`config.mk`:
```
export PLATFORM = asap7
export DESIGN_NAME = ram_arbiter
export DESIGN_NICKNAME = d
export VERILOG_FILES = /design/src/rtl/ram_arb_pkg.sv /design/src/rtl/ram_arbiter.sv
export SDC_FILE = /design/constraint.sdc
export NUM_CORES = 1
export LEC_CHECK = 0
export BUFFER_PORTS_ARGS = -buffer_cell BUFx3_ASAP7_75t_R
export CAP_MARGIN = 20
export CORE_ASPECT_RATIO = 0.75
export CORE_UTILIZATION = 30
export CORNER = TC
export CTS_BUF_LIST = BUFx16f_ASAP7_75t_R
export CTS_CLUSTER_SIZE = 30
export DETAILED_ROUTE_END_ITERATION = 10
export PLACE_DENSITY_LB_ADDON = 0.3
export SYNTH_ARGS = -nofsm -noshare
export SYNTH_HDL_FRONTEND = slang
export SYNTH_SLANG_ARGS = --single-unit
```
`constraint.sdc`:
```
# times in ps, capacitances in fF
create_clock -name clk -period 840 [get_ports clk]
set_input_delay 84 -clock clk [delete_from_list [all_inputs] [get_ports clk]]
set_output_delay 84 -clock clk [all_outputs]
set_load 1 [all_outputs]
```
`src/rtl/ram_arb_pkg.sv`:
```
`default_nettype none
// ============================================================================
// ram_arb_pkg : arbiter state type, master indices and default burst limit
// Revision    : 1.0
// ============================================================================
package ram_arb_pkg;

  typedef enum logic [1:0] {
    IDLE = 2'd0,
    GNT0 = 2'd1,
    GNT1 = 2'd2
  } arb_state_t;

  localparam logic M0 = 1'b0;
  localparam logic M1 = 1'b1;

  localparam int BURST_MAX_DEFAULT = 8;

endpackage
`default_nettype wire

```
`src/rtl/ram_arbiter.sv`:
```
`default_nettype none
// ============================================================================
// ram_arbiter : two-master arbiter for a single-port-write, async-read RAM,
//               round-robin on ties with a per-grant burst limit
// Revision    : 1.0
// ============================================================================
module ram_arbiter
  import ram_arb_pkg::*;
#(
  parameter int BURST_MAX = BURST_MAX_DEFAULT
) (
  input  logic       clk,
  input  logic       reset,
  input  logic       m0_req,
  input  logic       m1_req,
  input  logic       m0_we,
  input  logic       m1_we,
  input  logic [7:0] m0_addr,
  input  logic [7:0] m1_addr,
  input  logic [7:0] m0_wdata,
  input  logic [7:0] m1_wdata,
  output logic       m0_gnt,
  output logic       m1_gnt,
  output logic       m0_rvalid,
  output logic       m1_rvalid,
  output logic [7:0] m0_rdata,
  output logic [7:0] m1_rdata,
  output logic       ram_write_req,
  output logic [7:0] ram_r_addr,
  output logic [7:0] ram_w_addr,
  output logic [7:0] ram_w_data,
  input  logic [7:0] ram_r_data
);

  localparam logic [4:0] c_burst_max = 5'(BURST_MAX);

  arb_state_t r_state;
  arb_state_t w_state_nxt;
  logic       r_last;
  logic [4:0] r_cnt;
  logic [4:0] w_cnt_nxt;
  logic       r_rvalid0;
  logic       r_rvalid1;
  logic [7:0] r_rdata0;
  logic [7:0] r_rdata1;

  logic       w_xfer0;
  logic       w_xfer1;
  logic       w_rd0;
  logic       w_rd1;
  logic       w_burst_done;
  logic       w_sel_we;
  logic [7:0] w_sel_addr;
  logic [7:0] w_sel_wdata;

  // Reset squashes the transfer so the reset cycle neither writes nor returns data
  assign w_xfer0 = m0_req && (r_state == GNT0) && !reset;
  assign w_xfer1 = m1_req && (r_state == GNT1) && !reset;
  assign w_rd0   = w_xfer0 && !m0_we;
  assign w_rd1   = w_xfer1 && !m1_we;

  assign w_sel_we    = w_xfer1 ? m1_we    : m0_we;
  assign w_sel_addr  = w_xfer1 ? m1_addr  : m0_addr;
  assign w_sel_wdata = w_xfer1 ? m1_wdata : m0_wdata;

  // True when this cycle's transfer uses up the owner's burst allowance
  assign w_burst_done = (r_cnt + 5'd1) >= c_burst_max;

  always_comb begin
    ram_write_req = 1'b0;
    ram_w_addr    = '0;
    ram_w_data    = '0;
    ram_r_addr    = '0;
    if (w_xfer0 || w_xfer1) begin
      if (w_sel_we) begin
        ram_write_req = 1'b1;
        ram_w_addr    = w_sel_addr;
        ram_w_data    = w_sel_wdata;
      end else begin
        ram_r_addr = w_sel_addr;
      end
    end
  end

  always_comb begin
    w_state_nxt = r_state;
    case (r_state)
      IDLE: begin
        if (m0_req && m1_req) w_state_nxt = (r_last == M1) ? GNT0 : GNT1;
        else if (m0_req)      w_state_nxt = GNT0;
        else if (m1_req)      w_state_nxt = GNT1;
      end
      GNT0: begin
        if (!m0_req)                      w_state_nxt = m1_req ? GNT1 : IDLE;
        else if (w_burst_done && m1_req)  w_state_nxt = GNT1;
      end
      GNT1: begin
        if (!m1_req)                      w_state_nxt = m0_req ? GNT0 : IDLE;
        else if (w_burst_done && m0_req)  w_state_nxt = GNT0;
      end
      default: w_state_nxt = IDLE;
    endcase

    w_cnt_nxt = r_cnt;
    if (w_state_nxt != r_state)
      w_cnt_nxt = '0;
    else if ((w_xfer0 || w_xfer1) && (r_cnt < c_burst_max))
      w_cnt_nxt = r_cnt + 5'd1;
  end

  always_ff @(posedge clk) begin
    if (reset) begin
      r_state   <= IDLE;
      r_last    <= M1;
      r_cnt     <= '0;
      r_rvalid0 <= 1'b0;
      r_rvalid1 <= 1'b0;
      r_rdata0  <= '0;
      r_rdata1  <= '0;
    end else begin
      r_state   <= w_state_nxt;
      r_cnt     <= w_cnt_nxt;
      if (w_state_nxt == GNT0 && r_state != GNT0) r_last <= M0;
      if (w_state_nxt == GNT1 && r_state != GNT1) r_last <= M1;
      // Read returns are steered by who issued them, not by the current grant
      r_rvalid0 <= w_rd0;
      r_rvalid1 <= w_rd1;
      if (w_rd0) r_rdata0 <= ram_r_data;
      if (w_rd1) r_rdata1 <= ram_r_data;
    end
  end

  assign m0_gnt    = (r_state == GNT0);
  assign m1_gnt    = (r_state == GNT1);
  assign m0_rvalid = r_rvalid0;
  assign m1_rvalid = r_rvalid1;
  assign m0_rdata  = r_rdata0;
  assign m1_rdata  = r_rdata1;

endmodule
`default_nettype wire

```
Yosys cells after proc, flatten, opt, wreduce, memory -nomap -nowiden
Cells that the tools add are included.
{"block": "op_classes", "magnitude_cmp": 2, "mux": 22, "reduce_logical": 19, "n_eq_ne": 7, "n_addsub": 1}
{"operator": "$mux W8", "count": 8}
{"operator": "$mux W2", "count": 9}
{"operator": "$logic_and A1 B1 Y1", "count": 12}
{"operator": "$pmux W2 S3", "count": 1}
{"operator": "$add A5 B1 Y5 const B", "count": 1}
{"operator": "$ge A5 B4 Y1 const B", "count": 1}
{"operator": "$lt A5 B4 Y1 const B", "count": 1}
{"operator": "$eq A2 B1 Y1 const B", "count": 2}
{"operator": "$eq A2 B2 Y1 const B", "count": 2}
{"operator": "$mux W1", "count": 4}
{"operator": "$reduce_or A2 Y1", "count": 2}
{"operator": "$logic_not A1 Y1", "count": 3}
{"operator": "$logic_not A2 Y1", "count": 1}
{"operator": "$ne A2 B1 Y1 const B", "count": 1}
{"operator": "$ne A2 B2 Y1", "count": 1}
{"operator": "$ne A2 B2 Y1 const B", "count": 1}
{"operator": "$logic_or A1 B1 Y1", "count": 1}
{"block": "word_totals", "register_bits": 26, "input_bits": 46, "elab_cells": 58, "out_inout_bits": 45}

Logic depth before layout (Yosys ltp)
Gate-level depths: netlist of run 1.
{"block": "logic_depth", "depth_word": 9, "mapped_depth": 8, "mapped_depth_nobuf": 5}

Worst setup path before layout of run 1
OpenSTA, ideal clock, no wires.
{"block": "synth_path", "path_kind": "input to output", "start": "input reset", "end": "output ram_w_addr[6]", "slack_ps": 476.2, "n_path_buf": 3, "arrival_ps": 279.8, "t_required_ps": 756.0, "cell_stages": 8, "path_cell_list": "BUFx4f > INVx1 > AND4x1 > BUFx3 > OA21x2 > AOI211x1 > BUFx3 > AND2x2"}
{"block": "synth_via", "elab_chain_cells": 5, "elab_cells_between_ends": 8, "classes_between": "mux: 4; reduce/logical: 4"}
{"element": "start: declaration", "line_no": "ram_arbiter.sv:13", "rtl": "input logic reset,"}
{"element": "$logic_not A1 Y1 *", "line_no": "ram_arbiter.sv:57, ram_arbiter.sv:58"}
{"element": "$logic_and A1 B1 Y1", "line_no": "ram_arbiter.sv:58", "rtl": "assign w_xfer1 = m1_req && (r_state == GNT1) && !reset;"}
{"element": "$mux W8 / $mux W1 (equally long branches)", "line_no": "ram_arbiter.sv:63, ram_arbiter.sv:62"}
{"element": "$mux W8", "line_no": "ram_arbiter.sv:75", "rtl": "if (w_sel_we) begin"}
{"element": "$mux W8 *", "line_no": "ram_arbiter.sv:74", "rtl": "if (w_xfer0 || w_xfer1) begin"}
{"element": "end: declaration", "line_no": "ram_arbiter.sv:30", "rtl": "output logic [7:0] ram_w_addr,"}
Mark *: on every way between the ends. The rest lies on a longest branch, timed or not.

Worst setup path after layout of run 1
{"block": "layout_path", "start": "input reset", "end": "output ram_w_addr[7]"}
The elaborated chain is that of the path after synthesis.

==> results of run 1 <==
## how the worst max path moves through the flow
stage	slack, ps	from	cells after the start	to
CTS	327	reset	7	ram_w_addr[7]
finish	332	reset	7	ram_w_addr[7]
detailed placement	327	reset	7	ram_w_addr[7]
floorplan	476	reset	8	ram_w_addr[6]
global route	312	reset	7	ram_w_addr[7]
global placement	332	reset	7	ram_w_addr[7]
## sequential cells by signal (all words and copies together), names as in the netlist
| register | cells |
|---|---|
| r_cnt | 5 |
| m0_rvalid | 1 |
| m0_rdata | 8 |
| m1_rvalid | 1 |
| r_last | 1 |
| r_state | 2 |
| m1_rdata | 8 |
## cells by family after synthesis
family	share of synthesized area, %
buffers and inverters	10.3
XOR/XNOR	0.692
AO/OA/AOI/OAI	23.5
flip-flops	32.7
AND/OR/NAND/NOR	32.9
## worst max-delay path, cell delays in order
cell and delay [ps]:
BUFx3 21, INVx1 61, AND4x1 91, OA21x2 42, AOI211x1 46, AND2x2 54
BUFx3 19
## routing by layer
| layer | vias to the layer above | GRT usage (%) | wire length [um] |
|---|---|---|---|
| M7 | - | 0 | 0 |
| M6 | 0 | 0 | 0 |
| M5 | 0 | 2.45 | 28 |
| M4 | 30 | 2.28 | 73 |
| M3 | 145 | 9.30 | 202 |
| M2 | 977 | 16.1 | 286 |
| M1 | 843 | - | - |
## layout by cell type (no fill, tap or decap)
| cell type | n |
|---|---|
| BUFx16f | 3 |
| BUFx3 | 90 |
| OA211x2 | 6 |
| OA21x2 | 13 |
| AND4x1 | 1 |
| OA33x2 | 1 |
| OR5x1 | 1 |
| OR3x1 | 3 |
| DFFHQNx1 | 26 |
| AOI211x1 | 3 |
| AOI21x1 | 2 |
| OR4x1 | 1 |
| NOR3x1 | 1 |
| NOR2x1 | 3 |
| INVx1 | 28 |
| AO21x1 | 26 |
| OAI21x1 | 2 |
| INVx2 | 2 |
| AND2x2 | 44 |
| NAND2x1 | 5 |
| AND3x1 | 22 |
| AND3x2 | 3 |
| INVx3 | 1 |
| OR2x2 | 1 |
| XNOR2x2 | 1 |
## through the flow
stage                     utilization [%]  hold slack (ps)
final                                44.3             60.1
after detailed placement             42.9             58.6
after global routing                 44.3             62.6
after global placement               42.9             58.9
after CTS                            44.3             59.0
after floorplan                         -             55.2
## power by group through the flow
stage | sequential, mW | clock (mW) | combinational, mW
floorplan | 0.0400 | 0 | 0.0116
global placement | 0.0406 | 0 | 0.0181
detailed placement | 0.0406 | 0 | 0.0182
CTS | 0.0397 | 0.0394 | 0.0182
global route | 0.0397 | 0.0406 | 0.0189
finish | 0.0397 | 0.0390 | 0.0181
## area by class of cell
cell class                      count  area, um2  share of cell area, %
Clock inverter                      1     0.0729                  0.224
Inverter                           30       1.34                   4.11
Clock buffer                        3      0.962                   2.95
Tap cell                           54       1.57                   4.83
Timing Repair Buffer               90       7.87                   24.1
Sequential cell                    26       7.58                   23.2
Multi-Input combinational cell    139       13.2                   40.5
==> metrics.md, run 1 <==
| Metric | Value |
|---|---|
| Run status | finished, final reports clean |
| Most used flip-flop cell after synthesis | DFFHQNx1 |
| Final wirelength | 590 um |
| Post-CTS setup repair buffer count | 0 |
| CP Class | input pin to output port |
| R2r worst-path depth | 5 |
| Clk Latency, worst-skew pair | 37 ps |
| Global-route wire length before repair | 909 um |
| Fin cells | between 300 and 400 |
| Internal power | 0.0746 mW |
| 1st-pass router iterations | 3 |
| Synthesized Nets | 252 |
| Top post-synthesis cells by area | DFFHQNx1 33%, AND2x2 17%, AO21x1 9.8% |
| Fin crit period | ~510 ps |
| DRC | 0 |
| Dpl hpwl | between 400 and 500 um |
| Hold-fix buffers at CTS | 0 |
| Hold Crit Depth | 1 |
| Worst setup SP type | input pin |
| PnR worst setup slack | 332 ps |
| Core Area | 73.6 um2 |
| Maximum buffer depth of the clock tree | 2 |
| Clock slew at reported path FFs | 11 ps |
| Area growth syn-to-layout | 40.8% |
| Reg2reg end | m1_rdata[4] |
| Sw frac | about 23% |
| Final std cell area, no fill | ~33 um2 |
| Initial Util | a little under a third |
| TritonCTS Buffers | 3 |
| RSZ-0062 raised after global routing | false |
| HP Class | flip-flop to flip-flop |
| Slew Viols, Final | 0 |
| Vias in the first global route | 1933 |
| Setup-failing EPs final | 0 |
| H-tree levels | 1 |
| Place WS | 327 ps |
| Launch point of the worst reg-to-reg path | r_state[1] |
| Seq/Total Area, Yosys | 32.7% |
| Syn Inst Count | 206 |
| CTS tree | built |
| Die height | ~9.6 um |
| Max cap viols | 0 |
| Worst EP required | 756 ps |
| Final nets | 336 |
| Period utilization | approximately three fifths |
| Post-synth top area share | 32.7% |
| Gpl congestion | 0.509 |
| Vias per inst | slightly below 6 |
| Pwr per Cell Area | 2970 nW/um2 |
| Most frequent cells after synthesis | 44 x AND2x2, 28 x INVx1, 26 x AO21x1, 26 x DFFHQNx1, 22 x AND3x1 |
| Netlist Area Pre-Place | 23.2 um2 |
| Clock Tree Root | BUFx16f |
| Hold violation total from the final report | 0 |
| Post-Route Skew | 1.36 ps |
| DIE AREA | 117 um2 |
| DR WL/cell | 1.72 um |
| Relative slew margins | 49.2% |
| Most instantiated library cell after synthesis | AND2x2 |
| Placed cell count | 339 |
| # IOs | 91 |
| Largest net degree at the start of global routing | 21 |
| Fmax | 1970 MHz |
| Seq pwr share | roughly two fifths |
| Die Wd | 12.1 um |
| Asr flop ratio synth | 0% |
| Tightest Pin Transition | around 160 ps |
| Yosys cell types | 26 |
| Overflow after GRT | 0 |
| Clock power frac | 40.3% |
| Comb pwr share | 18.7% |
| Pleak | 37.4 nW |
| Routed vias | 1995 |
| Net Switching | 0.0222 mW |
| VDD IR-drop max | 1060 uV |
| HP Start | r_last |
| Ys Warns | 1 |
| Setup crit end kind | output port |
| Crit Path Max Fanout | 20 |
| Inserted Diodes | 0 |
| Setup slack, reg-to-reg | between 400 and 500 ps |
| PortBufs | 90 |
| Yosys top cell by area | DFFHQNx1 |
| Yosys reg bits | 26 |
| Hold Path End | r_last |
| Antenna Nets Post-Route | 0 |
| Share of layout cells above drive strength 1 | 57.1% |
| DRT iter0 DRCs | 14 |
| Fin Setup TNS | 0 ps |
| Average size of a mapped cell | between 0.1 and 0.15 um2 |
| Placed Area | 31.6 um2 |
| Fill cells | 398 |
| Power consumption | 0.0968 mW |
| CP arrival | 424 ps |
| Row count | 27 |
| Post-cts sizing count | 0 |
| Total track usage | 6.14% |
| Sinks on Clock Net | 26 |
Power figures use the tool's default switching activity.
==> inputs of run 2 (changes only) <==
Clock period 840 ps to 440 ps, I/O delays scaled along.
==> run 2 against run 1 <==
Sequential cell count is the same. Sequential power increased by 89%. Count of clock-buffer cells in the layout unchanged. Die area unchanged. Routed wire length decreased by 3.1%. Power increased by 91%. Non-clock buffer count rose by 3. First-iteration DRC count down 36%. Global-route usage decreased by 0.28 points. Critical path type is now flip-flop to output port. Highest routed layer unchanged.
==> metrics.md, run 2 (same netlist as run 1, synthesis figures left out) <==
| Metric | Value |
|---|---|
| Run status | finished, final reports clean |
| Total track usage | 5.86% |
| Initial Util | 31.5% |
| Area growth syn-to-layout | 41.9% |
| M3 wire len | about 200 um |
| Max cap viols | 0 |
| Pwr per Cell Area | 5620 nW/um2 |
| Maximum buffer depth of the clock tree | 2 |
| Global-route wire length before repair | a little under 900 um |
| Dpl hpwl | 458 um |
| Hold violation total from the final report | 0 |
| Critical path's largest stage delay | around 90 ps |
| Setup crit end kind | output port |
| M3 Use GR | 8.95% |
| Fin cells | ~350 |
| Worst setup SP type | flip-flop |
| Share of layout cells above drive strength 1 | 57.5% |
| Slew Viols, Final | 0 |
| Clock Tree Root | BUFx16f |
| Antenna Nets Post-Route | 0 |
| Clock slew at reported path FFs | 12 ps |
| Reg2reg end | r_cnt[3] |
| Placed Area | 31.8 um2 |
| TritonCTS Buffers | 3 |
| DRT iter0 DRCs | 9 |
| 1st-pass router iterations | 2 |
| VDD IR-drop max | 2030 uV |
| # IOs | a little over 90 |
| HP Class | input pin to flip-flop |
| CP max stage cell | AOI211x1 |
| Inserted Diodes | 0 |
| Pleak | 37.8 nW |
| Register area | 7.58 um2 |
| Overflow after GRT | 0 |
| Vias per inst | slightly below 6 |
| H-tree levels | 1 |
| Hold slack | approximately 28 ps |
| Post-cts sizing count | 0 |
| Largest net degree at the start of global routing | 20 |
| M4 usage | 2.76% |
| Final nets | 339 |
| Critical-path cell list | BUFx3 > INVx1 > OR3x1 > AOI211x1 > AND2x2 > BUFx3 |
| DRC | 0 |
| Worst EP required | 396 ps |
| Multi-input gate area | 13.2 um2 |
| Routed length on M2 | 268 um |
| PnR worst setup slack | 58.5 ps |
| Final core occ | 44.7% |
| Setup-failing EPs final | 0 |
| Launch point of the worst reg-to-reg path | r_cnt[1] |
| CP most frequent cell | BUFx3 |
| R2r worst-path depth | 5 |
| CP arrival | 337 ps |
| Die height | roughly 9.6 um |
| Row count | 27 |
| Place WS | 98.6 ps |
| Placed cell count | 342 |
| Hold Crit Depth | 2 |
| CTS tree | built |
| Layer with the highest usage | M2 |
| Final std cell area, no fill | 32.9 um2 |
| Routed vias | between 2000 and 2500 |
| Period utilization | 86.7% |
| PortBufs | 90 |
| DIE AREA | 117 um2 |
| HP Start | ram_r_data[3] |
| Fin Setup TNS | 0 ps |
| Buf+Inv Stages, Crit Path | 3 |
| Final wirelength | 572 um |
| Fin crit period | 381 ps |
| Hold-fix buffers at CTS | 0 |
| Vias in the first global route | 1887 |
| Top delay family on crit path | simple AND/OR/NAND/NOR gates |
| Commonest non-fill, non-tap cells in the layout | 93 x BUFx3, 44 x AND2x2, 28 x INVx1 |
| Post-CTS setup repair buffer count | 0 |
| Crit Path Max Fanout | 17 |
| Clk Latency, worst-skew pair | approximately 37 ps |
| Power consumption | 0.185 mW |
| Crit path from | r_state[1] |
| Post-Route Skew | 1.09 ps |
| Relative slew margins | 49.2% |
| DR WL/cell | 1.65 um |
| DR WL M4 | between 70 and 80 um |
| Die Wd | 12.1 um |
| Setup slack, reg-to-reg | roughly 140 ps |
| RSZ-0062 raised after global routing | false |
| Fill cells | around 370 |
| Hold Path End | m1_rdata[3] |
| Core Area | 73.6 um2 |
| CP Class | flip-flop to output port |
| Tightest Pin Transition | 163 ps |
| M2 Use GR | 15.3% |
| Sinks on Clock Net | 26 |
| Fmax | 2620 MHz |
| Gpl congestion | a little over 0.5 |
| Commonest non-fill, non-tap cell in the layout | BUFx3 |
[run 2: cell types whose count changed in the layout (fill, tap and decap cells not counted), sizes merged]
cell	previous run	this run
BUF	93	96
[run 2: final cells by class]
cell class	count	share of cell area [%]
Clock buffer	3	2.93
Clock inverter	1	0.222
Inverter	30	4.08
Multi-Input combinational cell	139	40.2
Sequential cell	26	23.1
Tap cell	54	4.79
Timing Repair Buffer	93	24.7
[run 2: report_power, final]
part,internal (mW),switching [mW],leakage (nW)
clock network,0.0482,0.0255,1.61
logic,0.0212,0.0147,30.5
registers,0.0735,0.00144,5.72
total,0.143,0.0416,37.8
[run 2: layer usage]
metal  up-vias  part of all wire (%)
M7           -                     0
M6           0                     0
M5           0                   3.7
M4          25                    13
M3         138                    36
M2        1005                    47
M1         849                     -
[run 2: worst max-delay path by stage]
stage,slack (ps),to,cells after the start
after floorplan,153,ram_w_addr[6],7
after detailed placement,99,ram_w_addr[7],6
after global placement,103,ram_w_addr[1],6
after CTS,58,ram_w_addr[7],6
final,59,ram_w_addr[7],6
after global routing,45,ram_w_addr[7],6
